`config.mk`:
```
export PLATFORM = asap7
export DESIGN_NAME = systolic_feeder
export DESIGN_NICKNAME = d
export VERILOG_FILES = /design/src/rtl/systolic_pkg.sv /design/src/rtl/systolic_feeder_skew_line.sv /design/src/rtl/systolic_feeder.sv
export SDC_FILE = /design/constraint.sdc
export NUM_CORES = 1
export LEC_CHECK = 0
export BUFFER_PORTS_ARGS = -buffer_cell BUFx2_ASAP7_75t_R
export CAP_MARGIN = 25
export CELL_PAD_IN_SITES_DETAIL_PLACEMENT = 0
export CELL_PAD_IN_SITES_GLOBAL_PLACEMENT = 2
export CORE_ASPECT_RATIO = 0.7
export CORE_MARGIN = 1
export CORE_UTILIZATION = 34
export CORNER = BC
export DETAILED_ROUTE_END_ITERATION = 16
export GPL_TIMING_DRIVEN = 1
export HOLD_SLACK_MARGIN = 3.0
export PLACE_DENSITY_LB_ADDON = 0.1
export SYNTH_ARGS = -nofsm -noshare
export SYNTH_HDL_FRONTEND = slang
export SYNTH_SLANG_ARGS = --single-unit
```
`constraint.sdc`:
```
# times in ps, capacitances in fF
create_clock -name clk -period 330 [get_ports clk]
set_input_delay 66 -clock clk [delete_from_list [all_inputs] [get_ports clk]]
set_output_delay 66 -clock clk [all_outputs]
set_load 0.5 [all_outputs]
```
`src/rtl/systolic_pkg.sv`:
```
// Shared types and constants for the systolic array feeder: FSM state encoding,
// default lane geometry and counter width.
package systolic_pkg;

  typedef enum logic [1:0] {
    IDLE   = 2'd0,
    LOAD   = 2'd1,
    STREAM = 2'd2,
    DRAIN  = 2'd3
  } feeder_state_t;

  localparam int DEFAULT_BIT_WIDTH = 16;
  localparam int DEFAULT_N         = 4;
  localparam int LANE_W            = DEFAULT_BIT_WIDTH;
  localparam int CNT_W             = 16;

  // Bit offset of lane 'lane' inside a packed row of 'width'-bit lanes.
  function automatic int lane_lsb(input int lane, input int width);
    return lane * width;
  endfunction

endpackage

```
`src/rtl/systolic_feeder_skew_line.sv`:
```
// Fixed-depth shift register used to delay one data lane by DEPTH cycles.
// Synchronous active-high reset flushes every stage to zero.
module skew_line #(
  parameter int bit_width = 16,
  parameter int DEPTH     = 1
) (
  input  logic                 clk,
  input  logic                 reset,
  input  logic [bit_width-1:0] shift_data,
  output logic [bit_width-1:0] tap
);

  logic [bit_width-1:0] stage [DEPTH];

  always_ff @(posedge clk) begin
    if (reset) begin
      for (int k = 0; k < DEPTH; k++) stage[k] <= '0;
    end else begin
      stage[0] <= shift_data;
      for (int k = 1; k < DEPTH; k++) stage[k] <= stage[k-1];
    end
  end

  assign tap = stage[DEPTH-1];

endmodule

```
`src/rtl/systolic_feeder.sv`:
```
// Weight/data feeder for an N x N systolic array: loads N weight rows, then streams
// skewed data vectors, then drains the skew lines. Optional FEEDER_STALL_COUNT_EN adds stall_cnt.
module systolic_feeder
  import systolic_pkg::*;
#(
  parameter int bit_width = DEFAULT_BIT_WIDTH,
  parameter int N         = DEFAULT_N
) (
  input  logic                   clk,
  input  logic                   reset,
  input  logic                   start,
  input  logic [CNT_W-1:0]       num_vec,
  input  logic                   wt_valid,
  output logic                   wt_ready,
  input  logic [N*bit_width-1:0] wt_in,
  input  logic                   dat_valid,
  output logic                   dat_ready,
  input  logic [N*bit_width-1:0] dat_in,
  output logic                   control,
  output logic [N*bit_width-1:0] wt_path_out,
  output logic [N*bit_width-1:0] data_out,
  output logic                   busy,
  output logic                   done,
  output feeder_state_t          fsm_state
`ifdef FEEDER_STALL_COUNT_EN
  ,
  output logic [CNT_W-1:0]       stall_cnt
`endif
);

  // Handshake: a beat is valid && ready in the same cycle; ready depends on state only.

  localparam int BEAT_W       = $clog2(N + 1);
  localparam int DRAIN_CYCLES = 2 * N;
  localparam int DRAIN_W      = (DRAIN_CYCLES > 1) ? $clog2(DRAIN_CYCLES) : 1;

  feeder_state_t state, state_next;

  logic [BEAT_W-1:0]  beat_cnt;
  logic [DRAIN_W-1:0] drain_cnt;
  logic [CNT_W-1:0]   num_vec_q;
  logic [CNT_W-1:0]   vec_cnt;

  logic wt_beat, dat_beat;
  logic last_wt, last_vec, drain_last;

  assign wt_beat    = (state == LOAD) && wt_valid;
  assign dat_beat   = (state == STREAM) && dat_valid;
  assign last_wt    = wt_beat && (beat_cnt == BEAT_W'(N - 1));
  assign last_vec   = dat_beat && (vec_cnt == (num_vec_q - CNT_W'(1)));
  assign drain_last = (state == DRAIN) && (drain_cnt == DRAIN_W'(DRAIN_CYCLES - 1));
  assign fsm_state  = state;

  always_comb begin
    state_next = state;
    wt_ready   = 1'b0;
    dat_ready  = 1'b0;
    busy       = 1'b1;
    done       = 1'b0;
    case (state)
      IDLE: begin
        busy = 1'b0;
        if (start) state_next = LOAD;
      end
      LOAD: begin
        wt_ready = 1'b1;
        if (last_wt) state_next = (num_vec_q != '0) ? STREAM : DRAIN;
      end
      STREAM: begin
        dat_ready = 1'b1;
        if (last_vec) state_next = DRAIN;
      end
      DRAIN: begin
        if (drain_last) begin
          done       = 1'b1;
          state_next = IDLE;
        end
      end
      default: state_next = IDLE;
    endcase
  end

  always_ff @(posedge clk) begin
    if (reset) begin
      state       <= IDLE;
      beat_cnt    <= '0;
      drain_cnt   <= '0;
      num_vec_q   <= '0;
      vec_cnt     <= '0;
      control     <= 1'b0;
      wt_path_out <= '0;
    end else begin
      state <= state_next;
      if ((state == IDLE) && start) num_vec_q <= num_vec;

      if (state == IDLE)  beat_cnt <= '0;
      else if (wt_beat)   beat_cnt <= beat_cnt + BEAT_W'(1);

      if (state == IDLE)  vec_cnt <= '0;
      else if (dat_beat)  vec_cnt <= vec_cnt + CNT_W'(1);

      if (state == DRAIN) drain_cnt <= drain_cnt + DRAIN_W'(1);
      else                drain_cnt <= '0;

      // The weight path is a one-cycle registered copy of each accepted row.
      control     <= wt_beat;
      wt_path_out <= wt_beat ? wt_in : '0;
    end
  end

  // Lane i is delayed 1+i cycles so the array sees a diagonal wavefront.
  for (genvar i = 0; i < N; i++) begin : g_lane
    logic [bit_width-1:0] lane_feed;
    assign lane_feed = dat_beat ? dat_in[lane_lsb(i, bit_width) +: bit_width] : '0;

    skew_line #(
      .bit_width(bit_width),
      .DEPTH    (1 + i)
    ) u_skew (
      .clk       (clk),
      .reset     (reset),
      .shift_data(lane_feed),
      .tap       (data_out[lane_lsb(i, bit_width) +: bit_width])
    );
  end

`ifdef FEEDER_STALL_COUNT_EN
  always_ff @(posedge clk) begin
    if (reset) begin
      stall_cnt <= '0;
    end else if ((state == IDLE) && start) begin
      stall_cnt <= '0;
    end else if ((state == STREAM) && !dat_valid && (stall_cnt != {CNT_W{1'b1}})) begin
      stall_cnt <= stall_cnt + CNT_W'(1);
    end
  end
`endif

endmodule

```
==> reports/results.ini, run 1 <==
[yosys]
ys_warn_count=2
synth.top_cell.area_share=0.607
post_synth_most_frequent_cells=265 x DFFHQNx1_ASAP7_75t_R, 144 x INVx1_ASAP7_75t_R, 139 x AND2x2_ASAP7_75t_R
yosys_register_bits=265
synth_ff_type=DFFHQNx1_ASAP7_75t_R
synth_nets=1024
synth-async-reset-ratio=0
synth_area_per_cell_um2=0.146
post-synth-top-count-cell=DFFHQNx1_ASAP7_75t_R
post_synthesis_cells=875
yosysSeqAreaShare=0.607
yosysTopAreaCell=DFFHQNx1_ASAP7_75t_R
ys_top_cells_by_area=DFFHQNx1_ASAP7_75t_R 61%, AND2x2_ASAP7_75t_R 9.6%, NOR2x1_ASAP7_75t_R 6.8%
netlist_area_um2=127
netlist-cell-type-count=30

[cts]
clk_root_buffer_cell=BUFx8_ASAP7_75t_R
worstSkewPairLatency_ps=65
cts_inserted_buffers=15
clock_tree.buffer_depth=3
clock-sinks=265
ctsResizeCount=0
path_clk_slew_ps=16
cts_hold_buffers=0
clock_tree_from_tritoncts=done
cts.htree.levels=1
post-cts-setup-buffer-count=0

[detailed_routing]
vias_per_cell=5.47
routedLengthm2_um=932
drc=0
antenna_left=0
detail_route.iter0.violations=180
m3_wirelength_um=770
post_drt_wl_per_cell_um=1.81
routed-via-count=6762
detailroute.wirelength.m4_um=292
drt_first_pass_iters=3
detail_route.wirelength_mm=2.24

[die]
horizontal_die_dimension_um=25.1
io_pins=284
die_h_um=18.2
floorplan.initialDensity=0.347
fp.dieArea_um2=457
rows=59
design.core.area_um2=367

[finish]
fin_nets=1259
drive_gt1_frac=0.460
num_antenna_cells=0
fillCellCount=1766
area_growth_pct=19.9

[placed_design]
global_placer_s_final_weighted_congestion=0.529
dp_hpwl_mm=1.69
place.port_buffers=283

[critical_path]
cp_common_cell=OR5x1_ASAP7_75t_R
worst-endpoint-arrival_ps=316
r2r_start=fsm_state[0]
crit_path_max_fanout=8
startpoint=fsm_state[0]
critical_path_cell_list=INVx3, OR5x2, OR5x1, OR5x1, XOR2x2, AND2x4
critPathKind=reg -> reg
timing.critical_path.required_ps=389
worst_setup_path_start_kind=flop
worst_path_max_delay_cell=DFFHQNx1_ASAP7_75t_R
critical-path-max-stage-delay_ps=63
setup.worst_path.end_class=flop

[sta]
timing_max_transition_violations_final=0
timing.final.crit_share=0.776
timing.setup.tns_ps=0
finalClockSkew_ps=7.58
final_hold_viol_count=0
shortest_period_the_worst_path_allows_ps=256
maxClockFrequency_mhz=3900
worst_slew_pin_slew_ps=184
relSlewSlack=0.425
setup_violations=0
rsz_0062_raised_after_global_routing=no

[run_status]
outcome=finished clean

[hold_path]
origin_of_the_worst_min_delay_path=dat_in[14]
holdCritPathClass=in -> reg

[grt]
grt_pass1_vias=6402
pin_count_of_the_biggest_net_entering_global_routing=98
grtUsageTotal=0.0585
first_pass_grt_wire_length_mm=3.40
remaining_overflow_grt=0

[power_and_ir_drop]
p_leak_nw=95.3
pwr_density_nw_per_um2=15000
ir_drop_worst_vdd_uv=4080
p_total_w=0.00229

[job]
cap_viol_max_count=0

==> area by class of cell <==
class | instances | area, um^2 | area share
clock buffer | 20 | 5.19 | 0.0340
clock inverter | 6 | 0.729 | 0.00477
inverter | 145 | 6.37 | 0.0417
multi-input combinational | 396 | 38.6 | 0.253
sequential | 265 | 77.3 | 0.506
tap | 118 | 3.44 | 0.0225
timing repair buffer | 287 | 21.1 | 0.138
==> logic make-up (layout without fill, tap and decap cells) <==
logic type	count (synthesis)	after routing	share of synthesized area
AOI/OAI and AO/OA	41	41	0.0376
xor gates and xnor gates	28	28	0.0353
buffers and inverters	214	458	0.0899
DFF	265	265	0.607
and+or+nand+nor	327	327	0.230
==> metrics by stage <==
stage | instances | cell area, um^2 | hold slack, ps | util | setup slack [ps]
after floorplan | 875 | 127 | 32.8 | - | 79.3
after global placement | 1211 | 147 | 32.8 | 0.400 | 60.8
after detailed placement | 1211 | 147 | 33.0 | 0.400 | 60.0
after CTS | 1237 | 153 | 8.89 | 0.416 | 73.0
after global routing | 1237 | 153 | 6.42 | 0.416 | 67.3
final | 1237 | 153 | 11.1 | 0.416 | 73.8
==> per-layer routing <==
layer | track usage | part of all wire | up-vias
M7 | 0 | 0 | -
M6 | 0 | 0 | 0
M5 | 0.0368 | 0.11 | 2
M4 | 0.0396 | 0.13 | 188
M3 | 0.0873 | 0.34 | 369
M2 | 0.131 | 0.42 | 3175
M1 | - | - | 3028
==> worst max-delay path, delay by kind of cell (launching register included) <==
family,cells,cell delay [ps]
and+or+nand+nor,4,141
buffers and inverters,1,18
xor gates and xnor gates,1,27
DFF,1,63
==> worst paths after layout <==
check,endpoint,slack (ps),depth (start not counted)
setup / recovery,vec_cnt[15],74,6
hold / removal,g_lane[0].u_skew.stage[0][14],11,2
setup reg to reg,vec_cnt[15],74,6
hold reg to reg,g_lane[3].u_skew.stage[1][7],29,1
==> flip-flops by register name (all words and copies together), names as in the netlist <==
name                 cells
wt_path_out             64
control                  1
num_vec_q               16
beat_cnt                 3
drain_cnt                3
fsm_state                2
vec_cnt                 16
g_lane.u_skew.stage    160
==> cells in the final DEF, fill, tap and decap left out, types with 4 or more instances in the layout <==
cell type / synthesis / layout
NAND2x1_ASAP7_75t_R: 32 / 32
AND4x1_ASAP7_75t_R: 9 / 9
NOR2x1_ASAP7_75t_R: 99 / 99
BUFx16f_ASAP7_75t_R: 0 / 12
AND3x1_ASAP7_75t_R: 21 / 21
BUFx2_ASAP7_75t_R: 68 / 282
AND2x2_ASAP7_75t_R: 139 / 139
OR5x1_ASAP7_75t_R: 4 / 4
INVx1_ASAP7_75t_R: 144 / 144
XNOR2x2_ASAP7_75t_R: 12 / 12
XOR2x2_ASAP7_75t_R: 16 / 16
OAI21x1_ASAP7_75t_R: 12 / 12
DFFHQNx1_ASAP7_75t_R: 265 / 265
OA211x2_ASAP7_75t_R: 20 / 20
OR2x2_ASAP7_75t_R: 4 / 4
OR3x1_ASAP7_75t_R: 8 / 8
==> power breakdown <==
part	internal, W	switching [W]	total (W)	leakage, nW
sequential	0.00123	0.0000145	0.00124	43.6
combinational	0.0000893	0.0000610	0.000150	46.0
clock	0.000454	0.000441	0.000895	5.71
total	0.00177	0.000516	0.00229	95.3
No activity file was read; power rests on OpenSTA's default activity.
==> run 2, diff against run 1 <==
- clock period: 330 -> 240 ps (I/O delays scaled with it)
==> reports/results.ini, run 2 (synthesis gave the netlist of run 1 again) <==
[run_status]
outcome=finished clean

[sta]
setup_violations=0  ; unchanged
finalClockSkew_ps=6.69  ; -0.889 ps
final_hold_viol_count=0  ; unchanged
relSlewSlack=0.515  ; +0.0902
timing.final.crit_share=0.953
worst_slew_pin_slew_ps=155  ; -28.9 ps
shortest_period_the_worst_path_allows_ps=229
timing_max_transition_violations_final=0  ; unchanged
maxClockFrequency_mhz=4370

[hold_path]
origin_of_the_worst_min_delay_path=dat_in[7]
holdCritPathClass=in -> reg

[grt]
pin_count_of_the_biggest_net_entering_global_routing=65  ; -34%
grtUsageTotal=0.0619  ; +0.00343
grt_pass1_vias=7518  ; +17%
first_pass_grt_wire_length_mm=3.69  ; +8.4%
remaining_overflow_grt=0  ; unchanged

[critical_path]
timing.critical_path.required_ps=192  ; -197 ps
critPathKind=reg -> out
critical_path.endpoint=done
crit_path_max_fanout=4  ; -4
worst-r2r-setup-slack_ps=20  ; -54 ps
setup.worst_path.end_class=primary output
startpoint=drain_cnt[0]
r2r_start=vec_cnt[0]
r2r_end=vec_cnt[15]
worst-endpoint-arrival_ps=181  ; -135 ps
r2r.worst_path.cells=6  ; unchanged
worst_setup_path_start_kind=flop

[detailed_routing]
routedLengthm2_um=952  ; +2.1%
routed-via-count=7579  ; +12%
routed.top_layer=M5
drt_first_pass_iters=4  ; +1
drc=0  ; unchanged
detail_route.wirelength_mm=2.37  ; +5.5%
post_drt_wl_per_cell_um=1.67  ; -7.8%
detail_route.iter0.violations=133  ; -26%
detailroute.wirelength.m4_um=181  ; -38%
vias_per_cell=5.35  ; -2.1%
antenna_left=0  ; unchanged
m3_wirelength_mm=1.03  ; +34%

[die]
horizontal_die_dimension_um=25.1  ; unchanged
die_h_um=18.2  ; unchanged
floorplan.initialDensity=0.347  ; unchanged
io_pins=284  ; unchanged
design.core.area_um2=367  ; unchanged
rows=59  ; unchanged
fp.dieArea_um2=457  ; unchanged

[placed_design]
dp_cells=1235  ; +2.0%
global_placer_s_final_weighted_congestion=0.537  ; +1.6%
dp_hpwl_mm=1.73  ; +2.4%
place.port_buffers=283  ; unchanged

[power_and_ir_drop]
p_leak_nw=106  ; +11%
pwr_density_nw_per_um2=19600  ; +31%
pwr-share-clk=0.393  ; +0.002
ir_drop_worst_vdd_uv=6350  ; +56%
p_int_w=0.00254  ; +44%
p_seq_frac=0.521  ; -0.022
p_total_w=0.00326  ; +43%
swShare=0.221  ; -0.00446
net-switching-power_w=0.000723  ; +40%
pwr-share-comb=0.087  ; +0.021

[job]
cap_viol_max_count=0  ; unchanged

[finish]
num_antenna_cells=0  ; unchanged
most_frequent_cells_in_the_layout=437 x BUFx2_ASAP7_75t_R, 265 x DFFHQNx1_ASAP7_75t_R, 144 x INVx1_ASAP7_75t_R, 139 x AND2x2_ASAP7_75t_R, 99 x NOR2x1_ASAP7_75t_R
fin_nets=1440  ; +14%
stdcell_count=1416  ; +14%
register_with_the_most_flip_flops=g_lane.u_skew.stage
area_growth_pct=31.0
fillCellCount=1785  ; +1.1%
final_core_util=0.454  ; +0.0384
drive_gt1_frac=0.535  ; +0.0752
mostFrequentLayoutCell=BUFx2_ASAP7_75t_R
largestRegisters=g_lane.u_skew.stage x160, wt_path_out x64
max_reg_flops=160  ; unchanged

[cts]
clock-sinks=265  ; unchanged
worstSkewPairLatency_ps=64  ; about the same
clock_tree.buffer_depth=3  ; unchanged
clock_tree_from_tritoncts=done
path_clk_slew_ps=16  ; about the same
cts_inserted_buffers=15  ; unchanged
clk_root_buffer_cell=BUFx8_ASAP7_75t_R
cts.htree.levels=1  ; unchanged

[run 2: cell types whose count changed in the layout (fill, tap and decap cells not counted), sizes merged]
cell / previous run / this run
INV: 151 / 149
BUF: 307 / 487
CKINVDC: 0 / 1
[run 2: area by class of cell]
class,count,area (um^2),share of cell area
clock buffers,19,5.60,0.0336
clock inverters,5,0.787,0.00472
inverters,145,6.37,0.0382
multi-input cells,396,38.6,0.231
flip-flops and latches,265,77.3,0.463
well taps,118,3.44,0.0206
repair buffers,468,34.7,0.208
[run 2: repair_timing]
action                                  4_1_cts  5_1_grt
endpoints found under the setup margin        0        1
hold buffers                                147        8
resized for setup                             0        1
endpoints found under the hold margin       148        8
setup buffers                                 0        2
[run 2: routing by layer]
layer	global-route usage	vias up
M3	0.119	388
M2	0.136	3587
M1	-	3388
M6	0	0
M7	0	-
M4	0.0252	216
M5	0.0241	0
[run 2: stage by stage]
stage	setup WS [ps]	instance area (um^2)	hold slack, ps	TNS, ps
2_1_floorplan	0.748	127	32.8	0
3_3_place_gp	6.16	149	32.9	0
3_5_place_dp	5.65	149	33.0	0
4_1_cts	2.06	166	3.21	0
5_1_grt	-0.161	167	3.03	-0.161
6_report	11.3	167	6.78	0
[run 2: worst min path at each step]
stage	endpoint	slack, ps	cells past startpoint
after floorplan	g_lane[1].u_skew.stage[0][31]	33	1
after global placement	g_lane[2].u_skew.stage[0][35]	33	1
after detailed placement	g_lane[3].u_skew.stage[3][12]	33	1
after CTS	g_lane[1].u_skew.stage[0][13]	3	3
after global routing	g_lane[0].u_skew.stage[0][3]	3	3
final	g_lane[0].u_skew.stage[0][7]	7	3
[run 2: power groups by stage]
stage / Combinational [W] / Clock, W / Sequential [W]
after floorplan: 0.000143 / 0 / 0.00176
after global placement: 0.000229 / 0 / 0.00176
after detailed placement: 0.000228 / 0 / 0.00176
after CTS: 0.000283 / 0.00131 / 0.00170
after global routing: 0.000297 / 0.00136 / 0.00170
final: 0.000283 / 0.00128 / 0.00170
[run 2: worst max-delay path, stage by stage, from the launching register on]
cell and delay [ps]:
DFFHQNx1_ASAP7_75t_R 46, OR3x2_ASAP7_75t_R 31, OR3x1_ASAP7_75t_R 21, INVx1_ASAP7_75t_R 6, BUFx2_ASAP7_75t_R 13
==> run 3, diff against run 2 <==
- CORE_UTILIZATION: 34 -> 36
- clock period: 240 -> 280 ps (I/O delays scaled with it)
==> reports/results.ini, run 3 (synthesis gave the netlist of run 1 again) <==
[detailed_routing]
routed-via-count=7491  ; -1.2%
vias_per_cell=5.49  ; +2.6%
antenna_left=0  ; unchanged
drt_first_pass_iters=3  ; -1
drc=0  ; unchanged
detail_route.wirelength_mm=2.38  ; +0.76%
detail_route.iter0.violations=173  ; +30%
post_drt_wl_per_cell_um=1.75  ; +4.6%

[cts]
clk_root_buffer_cell=BUFx8_ASAP7_75t_R
clock_tree.buffer_depth=3  ; unchanged
post-cts-setup-buffer-count=0  ; unchanged
clock-sinks=265  ; unchanged
worstSkewPairLatency_ps=66  ; +3 ps
path_clk_slew_ps=15  ; about the same
cts.htree.levels=1  ; unchanged
ctsResizeCount=0  ; unchanged
cts_inserted_buffers=15  ; unchanged
clock_tree_from_tritoncts=done

[die]
floorplan.initialDensity=0.369  ; +0.0225
rows=57  ; -3.4%
horizontal_die_dimension_um=24.5  ; -2.6%
design.core.area_um2=345  ; -6.1%
fp.dieArea_um2=434  ; -5.0%
io_pins=284  ; unchanged
die_h_um=17.7  ; -2.5%

[critical_path]
r2r.worst_path.cells=6  ; unchanged
r2r_end=vec_cnt[15]
setup.worst_path.end_class=flop
worst_setup_path_start_kind=flop
r2r_start=vec_cnt[0]
crit_path_max_fanout=5  ; +1
timing.critical_path.required_ps=337  ; +145 ps
worst-r2r-setup-slack_ps=35  ; +15 ps
worst-endpoint-arrival_ps=301  ; +121 ps
critPathKind=reg -> reg

[finish]
fin_nets=1391  ; -3.4%
max_reg_flops=160  ; unchanged
mostFrequentLayoutCell=BUFx2_ASAP7_75t_R
drive_gt1_frac=0.517  ; -0.0186
num_antenna_cells=0  ; unchanged
largestRegisters=g_lane.u_skew.stage x160, wt_path_out x64
area_growth_pct=28.1
most_frequent_cells_in_the_layout=411 x BUFx2_ASAP7_75t_R, 265 x DFFHQNx1_ASAP7_75t_R, 144 x INVx1_ASAP7_75t_R, 139 x AND2x2_ASAP7_75t_R, 99 x NOR2x1_ASAP7_75t_R
register_with_the_most_flip_flops=g_lane.u_skew.stage
stdcell_count=1364  ; -3.7%
fillCellCount=1721  ; -3.6%

[sta]
rsz_0062_raised_after_global_routing=no
timing.final.crit_share=0.874
timing_max_transition_violations_final=0  ; unchanged
setup_violations=0  ; unchanged
relSlewSlack=0.449  ; -0.0658
maxClockFrequency_mhz=4090
final_hold_viol_count=0  ; unchanged
shortest_period_the_worst_path_allows_ps=245
timing.setup.tns_ps=0  ; unchanged
finalClockSkew_ps=7.80  ; +1.11 ps
worst_slew_pin_slew_ps=176  ; +21.0 ps

[hold_path]
min_delay_worst_endpoint=num_vec_q[5]
origin_of_the_worst_min_delay_path=num_vec[5]
holdCritPathClass=in -> reg
min_path_cells=2  ; -1

[grt]
grtUsageTotal=0.0651  ; +0.00318
remaining_overflow_grt=0  ; unchanged
grt_pass1_vias=7100  ; -5.6%
first_pass_grt_wire_length_mm=3.66  ; -0.89%
pin_count_of_the_biggest_net_entering_global_routing=98  ; +51%

[power_and_ir_drop]
pwr_density_nw_per_um2=17100  ; -13%
p_leak_nw=102  ; -3.6%
ir_drop_worst_vdd_uv=6680  ; +5.2%

[placed_design]
dp_cells=1211  ; -1.9%
global_placer_s_final_weighted_congestion=0.546  ; +1.6%
dp_hpwl_mm=1.74  ; +0.53%
place.port_buffers=283  ; unchanged

[run_status]
outcome=finished clean

[job]
cap_viol_max_count=0  ; unchanged

[run 3: timing repair]
item	CTS	global route
endpoints found under the hold margin	128	0
endpoints found under the setup margin	0	0
hold buffers	128	0
[run 3: critical path, stage by stage, from the launching register on]
cell	delay, ps
DFFHQNx1_ASAP7_75t_R	49
OR2x6_ASAP7_75t_R	27
OR5x2_ASAP7_75t_R	39
OR5x1_ASAP7_75t_R	42
OR5x1_ASAP7_75t_R	39
XOR2x2_ASAP7_75t_R	27
AND2x4_ASAP7_75t_R	13
[run 3: final cells by class]
cell class                 count  area (um^2)  area share
tap                          114         3.32      0.0204
clock inverter                 6         1.14     0.00697
timing repair buffer         419         30.9       0.189
inverter                     145         6.37      0.0391
clock buffer                  19         5.55      0.0341
multi-input combinational    396         38.6       0.237
sequential                   265         77.3       0.474
[run 3: worst max-delay path by stage]
stage / startpoint / endpoint / slack [ps] / depth (start not counted)
after detailed placement: dat_valid / vec_cnt[15] / 29 / 7
after global placement: dat_valid / vec_cnt[15] / 29 / 7
after CTS: drain_cnt[0] / done / 35 / 4
after global routing: vec_cnt[0] / vec_cnt[15] / 30 / 6
final: vec_cnt[0] / vec_cnt[15] / 35 / 6
after floorplan: vec_cnt[0] / vec_cnt[15] / 29 / 6
[run 3: through the flow]
stage	total power (W)	util	hold WS, ps	instance area [um^2]	setup WS, ps
finish	0.00279	0.473	9.11	163	35.3
CTS	0.00282	0.473	7.94	163	35.3
global route	0.00286	0.473	6.92	163	30.2
floorplan	0.00163	-	32.8	127	29.3
detailed placement	0.00169	0.426	33.0	147	29.0
global placement	0.00169	0.426	32.8	147	28.9
[run 3: per-layer routing]
layer | up-vias | track usage | wire length, um
M1 | 3291 | - | -
M3 | 412 | 0.107 | 900
M7 | - | 0 | 0
M6 | 0 | 0 | 0
M5 | 0 | 0.0270 | 167
M4 | 172 | 0.0303 | 259
M2 | 3616 | 0.160 | 1060
[run 3: where the power goes]
group          switching, W  total [W]  internal [W]
Sequential        0.0000158    0.00146       0.00145
Combinational     0.0000841   0.000220      0.000136
Clock              0.000522    0.00111      0.000585
Total              0.000622    0.00279       0.00217
